### src/rtl/muldiv_sched.sv
// Sequencer for a shared multiply/divide unit: starts the selected engine, waits for
// its end flag within a cycle budget, then writes HI/LO or raises an exception.
module muldiv_sched #(
    parameter int TIMEOUT = 48
) (
    input  logic        clk,
    input  logic        reset,
    input  logic        start,
    input  logic        op,
    input  logic [31:0] b_in,
    input  logic        mult_end,
    input  logic        div_end,
    output logic        mult_start,
    output logic        div_start,
    output logic        div_clear,
    output logic        hi_w,
    output logic        lo_w,
    output logic        sel_div,
    output logic        busy,
    output logic        done,
    output logic        exc,
    output logic        exc_cause
);

    // state    | meaning
    // IDLE     | waiting for start
    // MULT_RUN | multiplier running, cnt counts run cycles
    // DIV_RUN  | divider running, cnt counts run cycles
    // WRITE    | HI/LO write-enable cycle
    // DONE     | completion pulse cycle
    // EXC      | exception pulse cycle (divide-by-zero or timeout)
    typedef enum logic [2:0] {IDLE, MULT_RUN, DIV_RUN, WRITE, DONE, EXC} state_t;

    localparam logic [5:0] CNT_LAST = 6'(TIMEOUT - 1);

    state_t     state;
    logic [5:0] cnt;
    logic       op_q;
    logic       run_end;

    // An end seen in the first run cycle belongs to a previous operation.
    assign run_end = (cnt != 6'd0) &&
                     (((state == MULT_RUN) && mult_end) || ((state == DIV_RUN) && div_end));
    assign sel_div = op_q;
    assign busy    = (state != IDLE);

    always_ff @(posedge clk or posedge reset) begin
        if (reset) begin
            state      <= IDLE;
            cnt        <= 6'd0;
            op_q       <= 1'b0;
            mult_start <= 1'b0;
            div_start  <= 1'b0;
            div_clear  <= 1'b0;
            hi_w       <= 1'b0;
            lo_w       <= 1'b0;
            done       <= 1'b0;
            exc        <= 1'b0;
            exc_cause  <= 1'b0;
        end else begin
            mult_start <= 1'b0;
            div_start  <= 1'b0;
            div_clear  <= 1'b0;
            hi_w       <= 1'b0;
            lo_w       <= 1'b0;
            done       <= 1'b0;
            exc        <= 1'b0;
            case (state)
                IDLE: begin
                    cnt <= 6'd0;
                    if (start) begin
                        op_q <= op;
                        if (!op) begin
                            state      <= MULT_RUN;
                            mult_start <= 1'b1;
                        end else if (b_in != 32'd0) begin
                            state     <= DIV_RUN;
                            div_start <= 1'b1;
                        end else begin
                            state     <= EXC;
                            exc       <= 1'b1;
                            exc_cause <= 1'b0;
                        end
                    end
                end
                MULT_RUN, DIV_RUN: begin
                    if (run_end) begin
                        state <= WRITE;
                        hi_w  <= 1'b1;
                        lo_w  <= 1'b1;
                    end else if (cnt == CNT_LAST) begin
                        state     <= EXC;
                        exc       <= 1'b1;
                        exc_cause <= 1'b1;
                        div_clear <= op_q;
                    end else begin
                        cnt <= cnt + 6'd1;
                    end
                end
                WRITE: begin
                    state <= DONE;
                    done  <= 1'b1;
                end
                DONE:    state <= IDLE;
                EXC:     state <= IDLE;
                default: state <= IDLE;
            endcase
        end
    end

endmodule

### config.mk
export PLATFORM = ihp-sg13g2
export DESIGN_NAME = muldiv_sched
export DESIGN_NICKNAME = d
export VERILOG_FILES = /design/src/rtl/muldiv_sched.sv
export SDC_FILE = /design/constraint.sdc
export NUM_CORES = 1
export LEC_CHECK = 0
export BUFFER_PORTS_ARGS = -buffer_cell sg13g2_buf_4
export CAP_MARGIN = 20
export CORE_AREA = 17 17 80 83
export CTS_CLUSTER_SIZE = 8
export DETAILED_ROUTE_END_ITERATION = 8
export DIE_AREA = 0 0 97 100
export GPL_ROUTABILITY_DRIVEN = 1
export MAX_ROUTING_LAYER = Metal4
export PLACE_DENSITY = 0.76
export SLEW_MARGIN = 20
export SYNTH_ARGS = -nofsm -noshare
export SYNTH_HDL_FRONTEND = slang
export SYNTH_SLANG_ARGS = --single-unit
### constraint.sdc
create_clock -name clk -period 1.6 [get_ports clk]
set_input_delay 0.32 -clock clk [delete_from_list [all_inputs] [get_ports clk]]
set_output_delay 0.32 -clock clk [all_outputs]
set_load 0.01 [all_outputs]
Word-level counts from Yosys, hierarchy flattened. Cells that the tools add are included.

Register bits: 17. Input bits: 38. Output and inout port bits: 10. Word-level logic and storage cells: 70.

Add/sub/neg operators: 1. Eq/ne operators: 11. Multiplexer cells: 34. Reduce and logical (&&, ||, !) cells: 14.

Operator list (number): 32-bit nonzero test (1); 1-bit two-way mux (23); 3-bit two-way mux (5); 6-bit two-way mux (2); 2-bit inequality test, second input constant (6); 6-bit one-hot mux with 2 select lines (1); 3-bit one-hot mux with 3 select lines (1); 6-bit by 1-bit adder with 6-bit output, second input constant (1); 3-bit by 2-bit == test with 1-bit output, second input constant (2); 6-bit == test, second input constant (1); 6-bit AND reduction (1); 6-bit nonzero test (1); 1-bit one-hot mux with 2 select lines (2); 2-bit AND reduction (2); 3-bit by 1-bit == test with 1-bit output, second input constant (1); 1-bit logical AND (3); 3-bit logical NOT (1); 3-bit inequality test, second input constant (1); 3-bit AND reduction (1); 3-bit nonzero test (1); 2-bit nonzero test (1); 2-bit OR reduction (1); 1-bit logical OR (1).

Longest topological paths before layout. Gate-level depths: netlist of run 1.

Depth in word-level cells: 6. Gate-level depth with buffers: 8.

Least setup slack after synthesis of run 1. Ideal clock, no wire load.

Kind: register -> register. From: register cnt[0]. To: register exc_cause. Library setup time: 0.119 ns. Arrival: 1.026 ns. Data required time: 1.481 ns. Slack: 0.455 ns. Stages on the path, launching flop included: 8. Buffers on the path: 1. Clock period less this slack: 1.145 ns. Path through: dfrbpq_1 and2_2 and4_1 buf_2 a21oi_1 or3_1 a21o_1 a21o_1.

Cells in the longest elaborated chain, start to end: 4. Elaborated cells between the ends (all ways): 6. Those cells by class: 3 x eq/ne; 3 x reduce/logical.

RTL lines: start: declaration (line 37) `logic [5:0] cnt;`; start signal: assignment (line 97) `cnt <= cnt + 6'd1;`; 6-bit nonzero test (line 42) `assign run_end = (cnt != 6'd0) &&`; 1-bit logical AND (line 42); 2-bit inequality test (no source line); 6-bit AND reduction (no source line) *; end signal: assignment (line 59) `exc_cause <= 1'b0;`; end signal: assignment (line 82) `exc_cause <= 1'b0;`; end signal: assignment (line 94) `exc_cause <= 1'b1;`; end: declaration (line 22) `output logic exc_cause`.

Every way passes the cells marked *; elsewhere a longest branch is shown, timed or not. A chain may end at the register's enable or synchronous reset.

Final worst setup path of run 1.
From: register cnt[0]. To: register cnt[1].

Cells in the longest elaborated chain, start to end: 4. Elaborated cells between the ends (all ways): 10. Those cells by class: 1 x add/sub; 3 x eq/ne; 3 x mux; 3 x reduce/logical.

RTL lines (line): 6-bit by 1-bit adder with 6-bit output / 6-bit nonzero test (equally long branches) (97, 42); 6-bit two-way mux / 1-bit logical AND (equally long branches) (91, 42); 6-bit two-way mux / 2-bit inequality test (equally long branches); 6-bit one-hot mux with 2 select lines / 3-bit AND reduction (equally long branches).

Parallel ways exist; a longest one is shown, timed or not. The select of a mux whose other input is x is not followed.

==> flow_summary.yaml, run 1 <==
timing:
  fin_crit_ns: 1.33
  setup_viol: 0
  relSlewSlack_pct: 90.4
  finalSetupTns_ns: 0
  fin_skew_ns: 0.00413
  fmax_mhz: 749
  grt_setup_unrepaired: "false"
  worstMarginPinSlew_ns: 0.242
  fanout_violations: 0
  hold_violations: 0
  period_share_pct: 83.4
  final_max_slew_viol_count: 0
  fin_ws_ns: 0.265
setup_path:
  worstPathArrival_ns: 1.41
  cp_slowest_cell: "dfrbpq_1"
  ff2ff_path_depth: 6
  r2r_start: "cnt[0]"
  cp_max_fo: 7
  startpoint: "cnt[0]"
  r2r_setup_slack_ns: 0.27
  crit_required_ns: 1.67
  cp-end-kind: "register"
  crit_type: "register to register"
  r2r-end: "cnt[1]"
  slowest_delay_ns: 0.24
  critPathTopFamily: "compound AO/OA/AOI/OAI gates"
  crit_chain: "or4_1 > o21ai_1 > a22oi_1 > or2_1 > o21ai_1 > a21o_1"
  cp_num_buf_inv: 0
  path_common_cell: "o21ai_1"
  startpoint_type: "register"
drt:
  drt-metal2-wl_um: 2560
  via_count: 982
  postRouteAntennaNets: 0
  wl_per_cell_um: 26.2
  wl_metal3_um: 1740
  routed_wl_um: 4380
  drt_iter0_markers: 49
  wl_metal4_um: 81
  dr.pass1.iters: 4
  vias_per_cell: 5.88
  drc_errors: 0
worst_hold_path:
  hold_end: "mult_start"
  min_from: "op"
  hold_class: "input pin to register"
  whs_path_depth: 2
yosys:
  netlist_area_um2: 1750
  synthDistinctLibCells: 26
  synth_area_leaders: "dfrbpq_1, o21ai_1, a21o_1"
  synth_top_area_share_pct: 47.7
  synth_cells: 113
  ys_ff_latch: 17
  synth_top_cell_by_area: "dfrbpq_1"
  syn_nets: 151
  yosysSeqAreaShare_pct: 47.7
  avgSynthCellArea_um2: 15.4
  ys_warn_count: 1
die:
  io-pin-count: 48
  nWellTaps: 0
  die_h_um: 100
  die_x_um: 97
  row_count: 16
  start_util_pct: 46.3
  die_area_um2: 9700
  core_area_um2: 3770
pwr:
  cellPowerDensity_nw_per_um2: 639
  ir_drop_mv: 8.45
  leakage_nw: 99.1
clocking:
  cts_hold_buf: 0
  cts-root-buf: "buf_2"
  cts.sinks: 17
  clockBufferDepth: 2
  cts_setup_buffers: 0
  clock_latency_ns: 0.19
  clk_pin_slew_ns: 0.06
  cts_tree: "built"
  numCtsBuffers: 5
  h-tree-depth: 2
  post_cts_resized: 0
final_layout:
  final_cell_mix: "buf_4, dfrbpq_1, o21ai_1"
  diodes: 0
  syn_to_final_growth_pct: 41.6
  layoutNonFillerInstCount: 167
  final_core_util_pct: 65.5
  drive_above_1_share_pct: 31.7
  fillers: 196
  final_common_cell: "buf_4"
  num-nets-final: 204
place:
  hpwl_um: 3710
  gp_congestion: 0.782
  dpl_worst_slack_ns: 0.241
  dp_cells: 159
  port_buffers: 47
global_route:
  antenna_found_initial: 0
  grt_max_degree: 9
  grt.total_usage_pct: 9.77
  grt_pass1_wl_um: 6980
  grt_overflow: 0
  grt_pass1_vias: 1057
status:
  outcome: "finished, final reports clean"
flow_run:
  drv_cap: 0
==> layout make-up <==
class | instances | area (µm²) | area share, %
inverters | 7 | 38.1 | 1.54
multi-input cells | 85 | 835 | 33.8
clock buffers | 5 | 45.4 | 1.84
repair buffers | 50 | 704 | 28.5
flip-flops and latches | 17 | 833 | 33.7
clock inverters | 3 | 16.3 | 0.661
==> routing by layer <==
metal | part of all wire (%) | vias to the layer above | track usage [%]
Metal5 | 0 | - | -
Metal4 | 1.8 | 0 | 0
Metal3 | 40 | 23 | 9.53
Metal2 | 58 | 438 | 19.9
Metal1 | - | 521 | -
==> power by group <==
group	switching (W)	internal, W	total [W]
clock network	0.0000993	0.0000677	0.000167
logic	0.000312	0.000299	0.000611
registers	0.0000618	0.000738	0.000800
total	0.000473	0.00111	0.00158
==> worst register-to-register path, stage delays in order (launching register included) <==
cell and delay [ns]:
dfrbpq_1 0.24, or4_1 0.24, o21ai_1 0.11, a22oi_1 0.17
or2_1 0.22, o21ai_1 0.11, a21o_1 0.12
==> registers in the layout, indices dropped and copies added (netlist names) <==
register and count:
sel_div 1, cnt 6, exc_cause 1, state 3
lo_w 1, done 1, exc 1, div_start 1
div_clear 1, mult_start 1
==> worst max-delay path by stage <==
stage	to	slack (ns)	depth (start not counted)
final	cnt[1]	0.27	6
after global routing	cnt[1]	0.12	6
after CTS	cnt[1]	0.25	6
after detailed placement	state[1]	0.24	7
after global placement	state[1]	0.30	7
after floorplan	exc_cause	0.45	7
==> logic make-up (layout without fill, tap and decap cells) <==
family	after synthesis	in the layout	share of synthesized area, %
multiplexers	1	1	1.04
AO/OA/AOI/OAI	33	33	19.2
flip-flops	17	17	47.7
AND/OR/NAND/NOR	51	51	27.5
buffers and inverters	11	65	4.47
==> per-stage QoR <==
step / total power [W] / hold slack (ns) / area, µm²
2_1_floorplan: 0.00119 / 0.284 / 1750
3_3_place_gp: 0.00141 / 0.285 / 2410
3_5_place_dp: 0.00142 / 0.288 / 2410
4_1_cts: 0.00159 / 0.258 / 2470
5_1_grt: 0.00168 / 0.243 / 2470
6_report: 0.00158 / 0.265 / 2470
==> Yosys cell counts <==
| master | count |
|---|---|
| a22oi_1 | 2 |
| nand3_1 | 1 |
| o21ai_1 | 14 |
| nor4_1 | 8 |
| mux2_1 | 1 |
| nand2b_1 | 2 |
| and2_1 | 4 |
| and3_1 | 1 |
| a21o_1 | 9 |
| or2_1 | 3 |
| and2_2 | 1 |
| inv_1 | 7 |
| or4_1 | 1 |
| buf_2 | 2 |
| nand4_1 | 2 |
| buf_1 | 1 |
| dfrbpq_1 | 17 |
| nand2_1 | 4 |
| nor2_1 | 11 |
| or3_1 | 1 |
| nor2b_1 | 5 |
| a21oi_1 | 8 |
| and4_1 | 1 |
| nand3b_1 | 2 |
| nor3_1 | 4 |
| buf_4 | 1 |
Power figures use the tool's default switching activity.
==> run 2: changes to the inputs <==
--- a/config.mk
+++ b/config.mk
@@ -5,6 +5,7 @@
 export SDC_FILE = /design/constraint.sdc
 export NUM_CORES = 1
 export LEC_CHECK = 0
+export ABC_AREA = 1
 export BUFFER_PORTS_ARGS = -buffer_cell sg13g2_buf_4
 export CAP_MARGIN = 20
 export CORE_AREA = 17 17 80 83
==> constraint.sdc (replaced) <==
create_clock -name clk -period 1.28 [get_ports clk]
set_input_delay 0.256 -clock clk [delete_from_list [all_inputs] [get_ports clk]]
set_output_delay 0.256 -clock clk [all_outputs]
set_load 0.01 [all_outputs]
==> flow_summary.yaml, run 2 <==
status:
  outcome: "finished, final reports clean"
timing:
  holdWs_ns: 0.218
  relSlewSlack_pct: 91.3
  setup_viol: 0
  final_max_slew_viol_count: 0
  fin_skew_ns: 0.00584
  grt_setup_unrepaired: "false"
  finalSetupTns_ns: 0
  period_share_pct: 85.2
  worstMarginPinSlew_ns: 0.218
  fmax_mhz: 917
  hold_violations: 0
  fanout_violations: 0
  fin_crit_ns: 1.09
yosys:
  synth_area_leaders: "dfrbpq_1, nand2_1, nor2_1"
  synth_top_area_share_pct: 46.9
  avgSynthCellArea_um2: 13.2
  syn_nets: 172
  netlist_area_um2: 1770
  ys.flop_type: "dfrbpq_1"
  ys_warn_count: 1
  synth_top_cell_by_area: "dfrbpq_1"
  yosysSeqAreaShare_pct: 46.9
  synth_cells: 134
  synthDistinctLibCells: 22
  ys_top_cells_by_count: "nand2_1, nor2_1, dfrbpq_1, inv_1, a21oi_1"
  ys_ff_latch: 17
pwr:
  ir_drop_mv: 19.5
  cellPowerDensity_nw_per_um2: 790
  finalPower_w: 0.00199
  leakage_nw: 92.0
worst_hold_path:
  min_from: "op"
  hold_class: "input pin to register"
  whs_path_depth: 2
  hold_end: "mult_start"
clocking:
  cts.sinks: 17
  post_cts_resized: 0
  clock_latency_ns: 0.19
  clockBufferDepth: 2
  h-tree-depth: 2
  clk_pin_slew_ns: 0.06
  cts-root-buf: "buf_2"
  cts_hold_buf: 0
  cts_setup_buffers: 0
  cts_tree: "built"
  numCtsBuffers: 5
global_route:
  antenna_found_initial: 0
  use_metal4_pct: 0
  grt_max_degree: 9
  metal2_usage_pct: 16.4
  grt_overflow: 0
  grt.total_usage_pct: 8.71
  gr-usage-metal3_pct: 9.42
  grt_pass1_vias: 1032
  grt_pass1_wl_um: 6190
  top_usage_layer: "Metal2"
setup_path:
  cp_max_fo: 7
  critPathTopFamily: "simple AND/OR/NAND/NOR gates"
  crit_required_ns: 1.35
  slowest_delay_ns: 0.25
  r2r_start: "state[0]"
  cp_slowest_cell: "dfrbpq_1"
  r2r-end: "cnt[2]"
  r2r_setup_slack_ns: 0.19
  worstPathArrival_ns: 1.16
  startpoint_type: "register"
  cp-end-kind: "register"
  cp_num_buf_inv: 0
  ff2ff_path_depth: 7
  crit_chain: "nor2_2 > nand2_1 > nand2_2 > nand3_1 > nor2b_2 > a21oi_1 > nor2_1"
  crit_type: "register to register"
final_layout:
  diodes: 0
  largest_reg_flops: 6
  final_cell_mix: "buf_4, nand2_1, nor2_1"
  num-nets-final: 227
  drive_above_1_share_pct: 33.7
  syn_to_final_growth_pct: 42.3
  reg_top3: "cnt: 6 flops, state: 3 flops"
  largest_register: "cnt"
  final_area_um2: 2530
  final_common_cell: "buf_4"
drt:
  via_count: 981
  vias_per_cell: 5.16
  routed_wl_um: 3930
  drt_iter0_markers: 55
  wl_per_cell_um: 20.7
  postRouteAntennaNets: 0
  dr.pass1.iters: 4
  drc_errors: 0
die:
  nWellTaps: 0
  die_area_um2: 9700
  start_util_pct: 47.0
  die_h_um: 100
  io-pin-count: 48
  row_count: 16
  core_area_um2: 3770
  die_x_um: 97
place:
  placed_cell_area_um2: 2460
  gp_congestion: 0.630
  port_buffers: 47
  hpwl_um: 3400
flow_run:
  drv_cap: 0
## run 2: stage by stage
step / setup slack, ns / util, % / std cells
4_1_cts: 0.187 / 66.9 / 190
2_1_floorplan: 0.362 / - / 134
3_3_place_gp: 0.236 / 65.3 / 182
5_1_grt: 0.0695 / 66.9 / 190
3_5_place_dp: 0.208 / 65.3 / 182
6_report: 0.189 / 66.9 / 190
## run 2: area by class of cell
type / instances / area, µm²
clock buffer: 5 / 45.4
clock inverter: 3 / 16.3
fill: 206 / 1250
inverter: 15 / 90.7
multi-input combinational: 101 / 844
sequential: 17 / 833
timing repair buffer: 49 / 697
## run 2: worst reg2reg max path, stage delays in order, from the launching register on
cell and delay (ns):
dfrbpq_1 0.25, nor2_2 0.07, nand2_1 0.05, nand2_2 0.11
nand3_1 0.08, nor2b_2 0.21, a21oi_1 0.11, nor2_1 0.08
## run 2: where the power goes
part           total, W  switching (W)  internal (W)
Combinational  0.000771       0.000431      0.000339
Sequential      0.00102      0.0000698      0.000951
Clock          0.000203       0.000118     0.0000845
Total           0.00199       0.000619       0.00137
## run 2: worst max-delay path by stage
stage | slack [ns] | endpoint | cells after the start | from
3_5_place_dp | 0.21 | exc_cause | 11 | b_in[31]
4_1_cts | 0.19 | cnt[2] | 7 | state[0]
6_report | 0.19 | cnt[2] | 7 | state[0]
2_1_floorplan | 0.36 | exc_cause | 10 | b_in[22]
5_1_grt | 0.07 | exc_cause | 9 | state[0]
3_3_place_gp | 0.24 | exc_cause | 11 | b_in[22]
## run 2: logic make-up after synthesis
family,share of synthesized area [%]
AND/OR/NAND/NOR,40.1
flip-flops,46.9
buffers and inverters,5.52
AO/OA/AOI/OAI,7.46
## run 2: per-layer routing
metal | wire [µm] | part of all wire (%)
Metal5 | 0 | 0
Metal4 | 57 | 1.4
Metal3 | 1620 | 41
Metal2 | 2260 | 57
==> run 3: changes to the inputs <==
--- a/config.mk
+++ b/config.mk
@@ -6,7 +6,7 @@
 export NUM_CORES = 1
 export LEC_CHECK = 0
 export ABC_AREA = 1
-export BUFFER_PORTS_ARGS = -buffer_cell sg13g2_buf_4
+export BUFFER_PORTS_ARGS = -buffer_cell sg13g2_buf_2
 export CAP_MARGIN = 20
 export CORE_AREA = 17 17 80 83
 export CTS_CLUSTER_SIZE = 8
==> flow_summary.yaml, run 3 (same netlist as run 2, synthesis figures left out) <==
setup_path:
  cp-endpoint: "cnt[3]"
  critPathTopFamily: "simple AND/OR/NAND/NOR gates"
  cp_max_fo: 7
  cp-end-kind: "register"
  path_common_cell: "nand3_1"
  worstPathArrival_ns: 1.15
  r2r_start: "state[0]"
  cp_num_buf_inv: 0
  cp_slowest_cell: "dfrbpq_1"
  r2r_setup_slack_ns: 0.19
  crit_type: "register to register"
  slowest_delay_ns: 0.25
  crit_cells: 7
  r2r-end: "cnt[3]"
  ff2ff_path_depth: 7
  startpoint: "state[0]"
  crit_required_ns: 1.34
  startpoint_type: "register"
  crit_chain: "nor2_2 > nand2_1 > nand2_2 > nand3_1 > nor2b_2 > nand3_1 > o21ai_1"
timing:
  hold_violations: 0
  finalSetupTns_ns: 0
  holdWs_ns: 0.218
  final_max_slew_viol_count: 0
  fmax_mhz: 920
  fin_skew_ns: 0.0111
  fanout_violations: 0
  period_share_pct: 84.9
  worstMarginPinSlew_ns: 0.209
  grt_setup_unrepaired: "false"
  fin_crit_ns: 1.09
  relSlewSlack_pct: 91.7
  setup_viol: 0
global_route:
  antenna_found_initial: 0
  grt_pass1_wl_um: 6000
  grt_max_degree: 9
  grt.total_usage_pct: 8.39
  grt_overflow: 0
  grt_pass1_vias: 987
drt:
  drc_errors: 0
  drt_iter0_markers: 49
  via_count: 944
  dr.pass1.iters: 6
  vias_per_cell: 4.97
  postRouteAntennaNets: 0
  wl_per_cell_um: 19.7
  routed_wl_um: 3740
pwr:
  cellPowerDensity_nw_per_um2: 841
  leakage_nw: 102
  ir_drop_mv: 6.76
  finalPower_w: 0.00191
final_layout:
  fillers: 225
  largest_reg_flops: 6
  diodes: 0
  syn_to_final_growth_pct: 27.9
  drive_above_1_share_pct: 33.7
  reg_top3: "cnt: 6 flops, state: 3 flops"
  final_area_um2: 2270
  final_common_cell: "buf_2"
  num-nets-final: 227
  final_cell_mix: "buf_2, nand2_1, nor2_1"
  largest_register: "cnt"
clocking:
  cts-root-buf: "buf_2"
  clockBufferDepth: 2
  numCtsBuffers: 5
  h-tree-depth: 2
  clock_latency_ns: 0.19
  post_cts_resized: 0
  cts_tree: "built"
  cts.sinks: 17
  clk_pin_slew_ns: 0.05
  cts_setup_buffers: 0
  cts_hold_buf: 0
place:
  hpwl_um: 3160
  gp_congestion: 0.610
  port_buffers: 47
  placed_cell_area_um2: 2210
die:
  die_h_um: 100
  die_x_um: 97
  die_area_um2: 9700
  core_area_um2: 3770
  row_count: 16
  nWellTaps: 0
  io-pin-count: 48
  start_util_pct: 47.0
flow_run:
  drv_cap: 0
status:
  outcome: "finished, final reports clean"
worst_hold_path:
  hold_class: "input pin to register"
## run 3: changes by cell type in the layout (fill, tap and decap cells not counted)
cell	before	now
buf_4	47	0
buf_2	5	52
## run 3: worst min-delay path by stage
stage           start    endpoint  slack [ns]  cells after the start
2_1_floorplan  cnt[2]      cnt[2]        0.27                      2
3_3_place_gp   cnt[2]      cnt[2]        0.28                      2
3_5_place_dp   cnt[2]      cnt[2]        0.28                      2
4_1_cts            op  mult_start        0.21                      2
5_1_grt            op  mult_start        0.19                      2
6_report           op  mult_start        0.22                      2
## run 3: final cells by class
class	instances	area (µm²)	share of cell area, %
clock buffer	5	45.4	2.00
clock inverter	3	16.3	0.719
inverter	15	90.7	4.00
multi-input combinational	101	844	37.2
sequential	17	833	36.7
timing repair buffer	49	441	19.4
## run 3: where the power goes
group | switching, W | internal, W
registers | 0.0000682 | 0.000951
clock network | 0.000122 | 0.0000845
logic | 0.000410 | 0.000274
## run 3: per-layer routing
layer,wire length [µm],up-vias,part of all wire (%),track usage (%)
Metal2,2210,376,59,16.6
Metal5,0,-,0,-
Metal4,99,0,2.6,0
Metal3,1430,19,38,8.55
Metal1,-,549,-,-
## run 3: stage by stage
stage	setup slack, ns	utilization [%]	instances
after floorplan	0.362	-	134
after global placement	0.242	58.5	182
after detailed placement	0.210	58.5	182
after CTS	0.192	60.1	190
after global routing	0.0696	60.1	190
final	0.193	60.1	190
